--- config.mk ---
export PLATFORM = asap7
export DESIGN_NAME = pump_duty_scheduler
export DESIGN_NICKNAME = d
export VERILOG_FILES = /design/src/rtl/pump_duty_scheduler.sv
export SDC_FILE = /design/constraint.sdc
export NUM_CORES = 1
export LEC_CHECK = 0
export BUFFER_PORTS_ARGS = -buffer_cell BUFx4_ASAP7_75t_R
export CAP_MARGIN = 10
export CORE_ASPECT_RATIO = 2
export CORE_MARGIN = 2
export CORE_UTILIZATION = 45
export CORNER = TC
export CTS_BUF_LIST = BUFx8_ASAP7_75t_R BUFx16f_ASAP7_75t_R
export CTS_CLUSTER_SIZE = 16
export DETAILED_ROUTE_END_ITERATION = 7
export PLACE_DENSITY = 0.62
export SKIP_LAST_GASP = 1
export SYNTH_ARGS = -nofsm -noshare
export SYNTH_HDL_FRONTEND = slang
export SYNTH_SLANG_ARGS = --single-unit
--- constraint.sdc ---
# times in ps, capacitances in fF
create_clock -name CLK100MHZ -period 280 [get_ports CLK100MHZ]
set_clock_uncertainty 5 [all_clocks]
set_input_delay 56 -clock CLK100MHZ [delete_from_list [all_inputs] [get_ports CLK100MHZ]]
set_output_delay 56 -clock CLK100MHZ [all_outputs]
set_load 0.5 [all_outputs]
--- src/rtl/pump_duty_scheduler.sv ---
// Two-pump lead/lag scheduler: turns level flags into pump run commands, rotating the lead
// on every normal stop and enforcing min-run, min-rest and start-stagger times in ticks.
module pump_duty_scheduler #(
   parameter int unsigned MIN_ON_TICKS  = 8,
   parameter int unsigned MIN_OFF_TICKS = 4,
   parameter int unsigned STAGGER_TICKS = 2,
   parameter int unsigned CNT_W         = 8
) (
   input  logic       CLK100MHZ,
   input  logic       rst_n,
   input  logic       tick,
   input  logic       level_low,
   input  logic       level_mid,
   input  logic       level_high,
   input  logic [1:0] fault,
   output logic       pump1,
   output logic       pump2,
   output logic       lead_pump,
   output logic [1:0] state,
   output logic       alarm
);

   typedef enum logic [1:0] {
      StIdle = 2'b00,
      StLead = 2'b01,
      StBoth = 2'b10,
      StCool = 2'b11
   } state_e;

   localparam logic [CNT_W-1:0] MinOn   = CNT_W'(MIN_ON_TICKS);
   localparam logic [CNT_W-1:0] MinOff  = CNT_W'(MIN_OFF_TICKS);
   localparam logic [CNT_W-1:0] Stagger = CNT_W'(STAGGER_TICKS);

   state_e           state_q;
   logic [1:0]       demand, demand_q;
   logic [CNT_W-1:0] on_cnt, stag_cnt, off_cnt;
   logic             lead_bad, lag_bad, run_pump;

   // Saturating tick counter step.
   function automatic logic [CNT_W-1:0] bump(input logic [CNT_W-1:0] v, input logic en);
      return (en && (v != '1)) ? v + CNT_W'(1) : v;
   endfunction

   // No level flag asserted means the previous demand is held.
   always_comb begin
      demand = demand_q;
      if (level_high)     demand = 2'd0;
      else if (level_low) demand = 2'd2;
      else if (level_mid) demand = 2'd1;
   end

   assign lead_bad = fault[lead_pump];
   assign lag_bad  = fault[!lead_pump];
   assign run_pump = lead_bad ? ~lead_pump : lead_pump;
   assign state    = state_q;

   always_ff @(posedge CLK100MHZ or negedge rst_n) begin
      if (!rst_n) begin
         state_q   <= StIdle;
         demand_q  <= 2'd0;
         on_cnt    <= '0;
         stag_cnt  <= '0;
         off_cnt   <= '0;
         pump1     <= 1'b0;
         pump2     <= 1'b0;
         lead_pump <= 1'b0;
         alarm     <= 1'b0;
      end else begin
         demand_q <= demand;
         alarm    <= (demand != 2'd0) && (fault == 2'b11);
         case (state_q)
            StIdle: begin
               pump1 <= 1'b0;
               pump2 <= 1'b0;
               if ((demand != 2'd0) && (fault != 2'b11)) begin
                  state_q   <= StLead;
                  lead_pump <= run_pump;
                  pump1     <= ~run_pump;
                  pump2     <= run_pump;
                  on_cnt    <= '0;
                  stag_cnt  <= '0;
               end
            end
            StLead: begin
               if (lead_bad) begin
                  // Faults preempt every timer: hand over or give up immediately.
                  if (!lag_bad) begin
                     lead_pump <= ~lead_pump;
                     pump1     <= lead_pump;
                     pump2     <= ~lead_pump;
                     on_cnt    <= '0;
                     stag_cnt  <= '0;
                  end else begin
                     state_q <= StCool;
                     pump1   <= 1'b0;
                     pump2   <= 1'b0;
                     off_cnt <= '0;
                  end
               end else if ((demand == 2'd2) && (stag_cnt >= Stagger) && !lag_bad) begin
                  state_q <= StBoth;
                  pump1   <= 1'b1;
                  pump2   <= 1'b1;
                  on_cnt  <= bump(on_cnt, tick);
               end else if ((demand == 2'd0) && (on_cnt >= MinOn)) begin
                  state_q   <= StCool;
                  lead_pump <= ~lead_pump;
                  pump1     <= 1'b0;
                  pump2     <= 1'b0;
                  off_cnt   <= '0;
               end else begin
                  pump1    <= ~lead_pump;
                  pump2    <= lead_pump;
                  on_cnt   <= bump(on_cnt, tick);
                  stag_cnt <= (demand == 2'd2) ? bump(stag_cnt, tick) : '0;
               end
            end
            StBoth: begin
               if (fault == 2'b11) begin
                  state_q <= StCool;
                  pump1   <= 1'b0;
                  pump2   <= 1'b0;
                  off_cnt <= '0;
               end else if (fault != 2'b00) begin
                  state_q   <= StLead;
                  lead_pump <= fault[0];
                  pump1     <= ~fault[0];
                  pump2     <= fault[0];
                  on_cnt    <= bump(on_cnt, tick);
                  stag_cnt  <= '0;
               end else if ((demand == 2'd0) && (on_cnt >= MinOn)) begin
                  state_q   <= StCool;
                  lead_pump <= ~lead_pump;
                  pump1     <= 1'b0;
                  pump2     <= 1'b0;
                  off_cnt   <= '0;
               end else if (demand != 2'd2) begin
                  state_q  <= StLead;
                  pump1    <= ~lead_pump;
                  pump2    <= lead_pump;
                  on_cnt   <= bump(on_cnt, tick);
                  stag_cnt <= '0;
               end else begin
                  on_cnt <= bump(on_cnt, tick);
               end
            end
            StCool: begin
               pump1 <= 1'b0;
               pump2 <= 1'b0;
               if (off_cnt >= MinOff) state_q <= StIdle;
               else                   off_cnt <= bump(off_cnt, tick);
            end
            default: state_q <= StIdle;
         endcase
      end
   end

endmodule

; ---- Yosys cells after proc, flatten, opt, wreduce, memory -nomap -nowiden
; Index checks and enable logic that the tools add are counted.
[totals]
ff_bits = 32
out_inout_bits = 6
elab_cells = 141
[op_classes]
n_addsub = 3
order_cmp = 5
eq_ne = 25
n_mux = 75
bitwise_logic = 3
reduce_logical = 21
[ops]
columns = operator, n
row1 = $mux W8, 25
row2 = $pmux W8 S3, 3
row3 = $mux W1, 30
row4 = $mux W2, 13
row5 = $add A8 B1 Y8 const B, 3
row6 = $ne A8 B8 Y1 const B, 3
row7 = $ne A3 B3 Y1 const B, 7
row8 = $ne A2 B2 Y1 const B, 7
row9 = $reduce_and A5 Y1, 2
row10 = $reduce_and A9 Y1, 1
row11 = $eq A2 B2 Y1 const B, 4
row12 = $ge A8 B2 Y1 const B, 1
row13 = $ge A8 B3 Y1 const B, 1
row14 = $ge A8 B4 Y1 const B, 1
row15 = $logic_and A1 B1 Y1, 8
row16 = $ne A4 B4 Y1 const B, 2
row17 = $pmux W1 S4, 2
row18 = $pmux W2 S4, 1
row19 = $reduce_and A6 Y1, 1
row20 = $reduce_bool A3 Y1, 2
row21 = $ne A5 B5 Y1 const B, 1
row22 = $logic_not A2 Y1, 2
row23 = $lt A1 B2 Y1 const B, 2
row24 = $reduce_and A4 Y1, 1
row25 = 5 further kinds, 9

; ---- Longest topological paths before layout
; Gate-level depths: netlist of run 1.
[logic_depth]
word_depth = 9
depth_mapped = 8
mapped_depth_nobuf = 6

; ---- Least setup slack after synthesis of run 1
; Ideal clock, no wire load.
[synth_timing]
kind = register -> register
startpoint = register lead_pump
endpoint = register stag_cnt[4]
setup_ps = 8.5
arrival_time_ps = 289.9
required_time_ps = 266.5
slack_ps = -23.4
path_stages_with_launch = 8
n_path_buf = 2
cell_sequence = DFFASRHQNx1 BUFx6f OA21x2 BUFx6f AO221x2 AND2x4 OR4x1 AO33x2
[synth_between]
elab_chain_cells = 6
word_cells_on_any_way = 13
cone_classes = eq/ne (4) / mux (6) / reduce/logical (3)
[synth_lines]
columns = item, line
row1 = "start, declared", 18  ; output logic lead_pump,
row2 = "start signal, assigned", 77  ; lead_pump <= run_pump;
row3 = "start signal, assigned", 88  ; lead_pump <= ~lead_pump;
row4 = "start signal, assigned", 106  ; lead_pump <= ~lead_pump;
row5 = $mux W1 (not written as such) (2 in series), 53  ; assign lag_bad = fault[!lead_pump];
row6 = $logic_not A1 Y1, 99  ; end else if ((demand == 2'd2) && (stag_cnt >= Stagger) && !lag_bad) begin
row7 = $logic_and A1 B1 Y1, 99
row8 = $ne A3 B3 Y1 (no line), -
row9 = $reduce_and A9 Y1 (no line), -
row10 = "end signal, assigned", 114  ; stag_cnt <= (demand == 2'd2) ? bump(stag_cnt, tick) : '0;
row11 = "end, declared", 36  ; logic [CNT_W-1:0] on_cnt, stag_cnt, off_cnt;
; Parallel ways exist; a longest one is shown, timed or not. The select of a mux whose other input is x is not followed.
; A chain may end at the register's enable or synchronous reset.

; ---- Worst setup path in the final report of run 1
[layout_timing]
startpoint = register lead_pump
endpoint = register on_cnt[2]
[layout_between]
elab_chain_cells = 7
word_cells_on_any_way = 11
cone_classes = eq/ne (1) / mux (7) / reduce/logical (3)
[layout_lines]
columns = item, line
row1 = $mux W1 (not written as such) (2 in series), 53
row2 = $logic_not A1 Y1, 99
row3 = $logic_and A1 B1 Y1, 99
row4 = $mux W8, 99
row5 = $mux W8, 85  ; if (lead_bad) begin
row6 = $pmux W8 S3, 71  ; case (state_q)
row7 = "end signal, assigned", 103  ; on_cnt <= bump(on_cnt, tick);
row8 = "end signal, assigned", 113  ; on_cnt <= bump(on_cnt, tick);
row9 = "end signal, assigned", 128  ; on_cnt <= bump(on_cnt, tick);
row10 = "end, declared", 36
; Parallel ways exist; a longest one is shown, timed or not. The select of a mux whose other input is x is not followed.

==> results of run 1 <==
## through the flow
stage          setup TNS [ps]  cells  hold WS [ps]
2_1_floorplan          -145.1    300         29.84
3_3_place_gp           -250.0    456         53.81
5_1_grt                -224.7    475         17.13
4_1_cts                -84.76    468         16.75
6_report               -95.12    475         15.08
3_5_place_dp           -274.5    456         53.49
## what timing repair did
item	in CTS	in global routing
setup buffers	5	7
gates resized for setup	7	10
setup endpoints to repair	23	27
hold buffers	0	0
pin swaps	21	15
## cells in the final DEF, fill, tap and decap left out, types with 2 or more instances in the layout
| cell | instances |
|---|---|
| BUFx3 | 68 |
| INVx1 | 34 |
| DFFASRHQNx1 | 32 |
| TIEHIx1 | 32 |
| AO21x1 | 22 |
| AND3x1 | 17 |
| NOR2x1 | 16 |
| OA21x2 | 15 |
| BUFx4 | 13 |
| OR3x1 | 11 |
| AND2x2 | 10 |
| NAND2x1 | 10 |
| OR4x1 | 9 |
| AO32x1 | 9 |
| AND4x1 | 7 |
| AOI21x1 | 7 |
| BUFx6f | 7 |
| OAI21x1 | 6 |
| OA211x2 | 5 |
| BUFx8 | 5 |
| AND2x4 | 4 |
| OR5x1 | 4 |
| AO221x1 | 4 |
| OR2x2 | 3 |
| INVx2 | 2 |
| NAND2x2 | 2 |
| NOR2x2 | 2 |
| AND4x2 | 2 |
| AOI22x1 | 2 |
| OA22x2 | 2 |
## synthesized netlist by cell type (all sizes together)
cell type,number
INV,37
DFFASRHQN,32
AO21,22
AND3,19
NOR2,18
OA21,15
AND2,14
BUF,12
NAND2,12
OR3,11
AO32,10
AND4,9
OR4,9
AOI21,7
OAI21,6
AO221,5
OA211,5
OR2,4
OR5,4
AND5,2
AOI22,2
NAND3,2
OA22,2
AO31,1
AO33,1
AOI221,1
NOR3,1
OA222,1
OA33,1
OAI22,1
TIEHI,1
XNOR2,1
XOR2,1
## worst reg2reg max path, delay by kind of cell, from the launching register on
family                 cells  stage delay, ps
AO/OA/AOI/OAI              3              78
buffers and inverters      1              22
flip-flops                 1              76
AND/OR/NAND/NOR            3              94
## layer usage
metal / GRT usage / vias up / share of wire
M5: 0.02223 / 0 / 0.035
M2: 0.1018 / 1678 / 0.29
M7: 0 / - / 0
M1: - / 1173 / -
M6: 0 / 0 / 0
M3: 0.1621 / 156 / 0.62
M4: 0.01341 / 23 / 0.054
## cell type report
| type | instances | share of cell area |
|---|---|---|
| clock inverters | 2 | 0.002132 |
| clock buffers | 5 | 0.01828 |
| inverters | 37 | 0.03686 |
| multi-input cells | 187 | 0.4240 |
| tie cells | 32 | 0.02924 |
| repair buffers | 90 | 0.1812 |
| flip-flops and latches | 32 | 0.2534 |
| well taps | 90 | 0.05483 |
## sequential cells by signal, indices dropped and copies added (netlist names)
name	count
pump1	1
pump2	1
state	2
off_cnt	8
alarm	1
stag_cnt	8
on_cnt	8
demand_q	2
lead_pump	1
## cell families (layout without fill, tap and decap cells)
kind of cell,Yosys count,in the layout,synth area share
xor+xnor,2,2,0.009267
buf+inv,49,134,0.08635
compound gates,80,80,0.2628
simple gates,105,105,0.2898
other cells,1,32,0.001264
flops,32,32,0.3505
## power by group through the flow
stage / sequential, mW / clock, mW / combinational [mW]
CTS: 0.149 / 0.110 / 0.521
floorplan: 0.150 / 0 / 0.354
global route: 0.150 / 0.114 / 0.575
global placement: 0.151 / 0 / 0.499
detailed placement: 0.151 / 0 / 0.501
finish: 0.148 / 0.109 / 0.554
## final timing paths
| kind | from | endpoint | slack (ps) |
|---|---|---|---|
| max in group asynchronous | rst_n | stag_cnt[4] | 230 |
| hold / removal | rst_n | off_cnt[1] | 15 |
| setup / recovery | lead_pump | on_cnt[2] | -14 |
| min in group CLK100MHZ | level_mid | demand_q[0] | 45 |
| setup reg to reg | lead_pump | on_cnt[2] | -14 |
| hold reg to reg | off_cnt[6] | off_cnt[6] | 54 |
==> flow_summary.json, run 1 <==
{
  "wl_per_cell_um": 1.802,
  "clk_latency_ps": 47,
  "path_delay_family": "simple AND/OR/NAND/NOR gates",
  "grt_pass1_vias": 2798,
  "p_sw_frac": 0.4000,
  "io_buffers": 13,
  "place_area_sq_um": 44.99,
  "synthCells": 269,
  "multiInputGateArea_sq_um": 20.30,
  "synth_area_leaders": "DFFASRHQNx1, AO21x1, AND3x1",
  "max_cap_violations": 0,
  "die_w_um": 10.20,
  "synth_top_cell_by_area": "DFFASRHQNx1",
  "seq_area_sq_um": 12.13,
  "drt-initial-drc-count": 45,
  "min_period_ps": 293.5,
  "setup_viol": 16,
  "grt_usage": 0.06329,
  "worst_pin_slew_ps": 80.73,
  "dp_worst_setup_slack_ps": -18.83,
  "ys_ff_latch": 32,
  "drtPass1Iterations": 3,
  "cts_tree": "done",
  "rsz0062_at_grt": "yes",
  "required_ps": 305,
  "netSwitchingPower_mw": 0.3243,
  "critPathArrivalTime_ps": 318,
  "path_buf_inv": 1,
  "postLayoutCoreUtil": 0.6456,
  "routed_wl_um": 856,
  "cts_inserted_buffers": 5,
  "p_int_mw": 0.4864,
  "slew_violations": 0,
  "avgSynthCellArea_sq_um": 0.1287,
  "dp_hpwl_um": 698,
  "fin_total_pwr_mw": 0.8107,
  "grt_overflow": 0,
  "max_freq_mhz": 3407,
  "combPwrFrac": 0.683,
  "gp_congestion": 0.5840,
  "crit_type": "reg2reg",
  "leakage_nw": 40.46,
  "cp.depth": 7,
  "reg2reg_depth": 7,
  "crit_slowest_cell": "DFFASRHQNx1",
  "critPathMaxStageDelay_ps": 76,
  "cts_sinks": 32,
  "drive_gt1_frac": 0.4104,
  "htreeDepth": 2,
  "finalHoldViolations": 0,
  "num_vias": 3030,
  "pwr-share-seq": 0.183,
  "path_max_fanout": 4,
  "clock_power_share": 0.134,
  "grt_pass1_wl_mm": 1.321,
  "wl_m2_um": 246,
  "routed_via_density": 6.379,
  "worst_slack_ps": -13.52,
  "coreArea_sq_um": 74.14,
  "status": "finished, violations left",
  "relSlewSlack": 0.7477,
  "power_density_mw_per_mm2": 16940,
  "drc": 0,
  "dieArea_sq_um": 167.3,
  "start_util": 0.4669,
  "dr_wl_m3_um": 533,
  "diodes": 0,
  "synth_cell_types": 43,
  "m4WireLength_um": 46,
  "grt_max_degree": 33,
  "cp-end-kind": "flip-flop",
  "chipHeight_um": 16.40,
  "clock_path_buffers": 2,
  "critPathLaunchType": "flip-flop",
  "holdCritPathClass": "in2async",
  "nNetsFinal": 393,
  "yosys_warnings": 1,
  "path_cells": "NAND2x2, OA21x2, BUFx6f, AO21x1, AND5x2, AND3x1, OA22x2",
  "rows": 45,
  "syn_area_sq_um": 34.61,
  "synthToLayoutAreaGrowth_pct": 38.29,
  "violations": "setup timing",
  "post-route-period-util": 1.048,
  "root_buffer": "BUFx8",
  "final_cell_area_sq_um": 47.87,
  "synth_top_cell_area_share": 0.3505,
  "pin_count": 14,
  "final_antenna_net_count": 0,
  "fillers": 426,
  "ys_seq_area_frac": 0.3505,
  "peakVddDrop_mv": 4.123,
  "clkTransAtPathRegs_ps": 14
}
Note: power is estimated with default switching activity, not from simulation.
==> run 2, diff against run 1 <==
--- a/config.mk
+++ b/config.mk
@@ -14,7 +14,7 @@
 export CTS_BUF_LIST = BUFx8_ASAP7_75t_R BUFx16f_ASAP7_75t_R
 export CTS_CLUSTER_SIZE = 16
 export DETAILED_ROUTE_END_ITERATION = 7
-export PLACE_DENSITY = 0.62
+export PLACE_DENSITY = 0.6
 export SKIP_LAST_GASP = 1
 export SYNTH_ARGS = -nofsm -noshare
 export SYNTH_HDL_FRONTEND = slang
==> constraint.sdc (replaced) <==
# times in ps, capacitances in fF
create_clock -name CLK100MHZ -period 370 [get_ports CLK100MHZ]
set_clock_uncertainty 5 [all_clocks]
set_input_delay 74 -clock CLK100MHZ [delete_from_list [all_inputs] [get_ports CLK100MHZ]]
set_output_delay 74 -clock CLK100MHZ [all_outputs]
set_load 0.5 [all_outputs]
==> flow_summary.json, run 2 (synthesis gave the netlist of run 1 again) <==
{
  "final_cell_area_sq_um": 40.49,
  "htreeDepth": 2,
  "reg.largest.list": "off_cnt x8, on_cnt x8, stag_cnt x8",
  "combPwrFrac": 0.569,
  "grt_overflow": 0,
  "power_density_mw_per_mm2": 12730,
  "cts_hold_repair.buffers": 0,
  "status": "finished, final reports clean",
  "place_area_sq_um": 39.26,
  "netSwitchingPower_mw": 0.2147,
  "critPathMaxStageDelay_ps": 96,
  "coreArea_sq_um": 74.14,
  "seq_area_sq_um": 12.13,
  "worst_slack_ps": 37.27,
  "critPathArrivalTime_ps": 369,
  "cts_inserted_buffers": 5,
  "instances_no_fill": 405,
  "final_antenna_net_count": 0,
  "fin_total_pwr_mw": 0.5154,
  "dp_worst_setup_slack_ps": 24.81,
  "drive_gt1_frac": 0.2508,
  "grt_pass1_vias": 2495,
  "dp_hpwl_um": 625.9,
  "max_cap_violations": 0,
  "tns_ps": 0,
  "numPlacedInstances": 398,
  "p_int_mw": 0.3007,
  "grt_max_degree": 33,
  "path_delay_family": "simple AND/OR/NAND/NOR gates",
  "cts_sinks": 32,
  "clkTransAtPathRegs_ps": 14,
  "max_freq_mhz": 3005,
  "relSlewSlack": 0.7001,
  "cts_tree": "done",
  "pwr-share-seq": 0.239,
  "num_vias": 2646,
  "io_buffers": 13,
  "rows": 45,
  "critPathLaunchType": "flip-flop",
  "grt_pass1_wl_mm": 1.233,
  "slew_violations": 0,
  "chipHeight_um": 16.40,
  "drt-initial-drc-count": 57,
  "rsz0062_at_grt": "no",
  "synthToLayoutAreaGrowth_pct": 16.98,
  "holdCritPathClass": "in2async",
  "clock_power_share": 0.192,
  "crit_type": "reg2reg",
  "layout.cells.most_common_list": "INVx1, DFFASRHQNx1, TIEHIx1",
  "path_cells": "BUFx3, AND2x2, AO221x2, AND2x4, OR4x1, OA211x2",
  "cts_resized": 0,
  "path_max_fanout": 8,
  "clk_latency_ps": 47,
  "leakage_nw": 28.33,
  "mostFrequentLayoutCell": "INVx1",
  "gp_congestion": 0.5296,
  "post-route-period-util": 0.8993,
  "setup_viol": 0,
  "routed_via_density": 6.533,
  "whs_ps": 34.14,
  "drtPass1Iterations": 4,
  "root_buffer": "BUFx8",
  "pin_count": 14,
  "p_sw_frac": 0.4165,
  "fillers": 451,
  "grt_usage": 0.05888,
  "diodes": 0,
  "clock_path_buffers": 2,
  "routed_wl_um": 782,
  "min_period_ps": 332.7,
  "path_buf_inv": 1,
  "required_ps": 406,
  "drc": 0,
  "start_util": 0.4669,
  "postLayoutCoreUtil": 0.5461,
  "crit_slowest_cell": "DFFASRHQNx1",
  "dieArea_sq_um": 167.3,
  "cp-end-kind": "flip-flop",
  "cts_setup_buffers": 0,
  "wl_per_cell_um": 1.931,
  "finalHoldViolations": 0,
  "die_w_um": 10.20,
  "nNetsFinal": 323,
  "worst_pin_slew_ps": 95.98,
  "peakVddDrop_mv": 2.176,
  "multiInputGateArea_sq_um": 19.45
}
[run 2: cell types whose count changed in the layout (fill, tap and decap cells not counted), sizes merged]
| cell | previous run | this run |
|---|---|---|
| BUF | 95 | 27 |
| INV | 39 | 37 |
[run 2: worst register-to-register path: cells and delay by family (launching register included)]
family,cells,stage delay [ps]
compound gates,2,90
flops,1,96
simple gates,3,98
buf+inv,1,37
[run 2: final cells by class]
type | count | area share
multi-input cells | 187 | 0.4804
repair buffers | 20 | 0.04789
flip-flops and latches | 32 | 0.2996
tie cells | 32 | 0.03457
inverters | 37 | 0.04249
clock buffers | 7 | 0.03025
well taps | 90 | 0.06482
[run 2: metal layers]
metal / GRT usage / wire (um)
M2: 0.1013 / 241
M3: 0.1466 / 480
M4: 0.01192 / 36
M5: 0.01955 / 24
M6: 0 / 0
M7: 0 / 0
[run 2: worst paths after layout]
check                           start          end  slack [ps]  depth (start not counted)
max                          state[0]  stag_cnt[1]          37                          6
min                             rst_n   off_cnt[0]          34                          1
max reg2reg                  state[0]  stag_cnt[1]          37                          6
min reg2reg                off_cnt[4]   off_cnt[4]          55                          1
max in group asynchronous       rst_n  stag_cnt[0]         301                          1
min in group CLK100MHZ     off_cnt[4]   off_cnt[4]          55                          1
[run 2: power groups by stage]
stage	clock network, mW	logic, mW	registers, mW
global route	0.105	0.307	0.124
finish	0.0991	0.293	0.123
CTS	0.102	0.294	0.123
floorplan	0	0.261	0.114
global placement	0	0.293	0.124
detailed placement	0	0.292	0.125
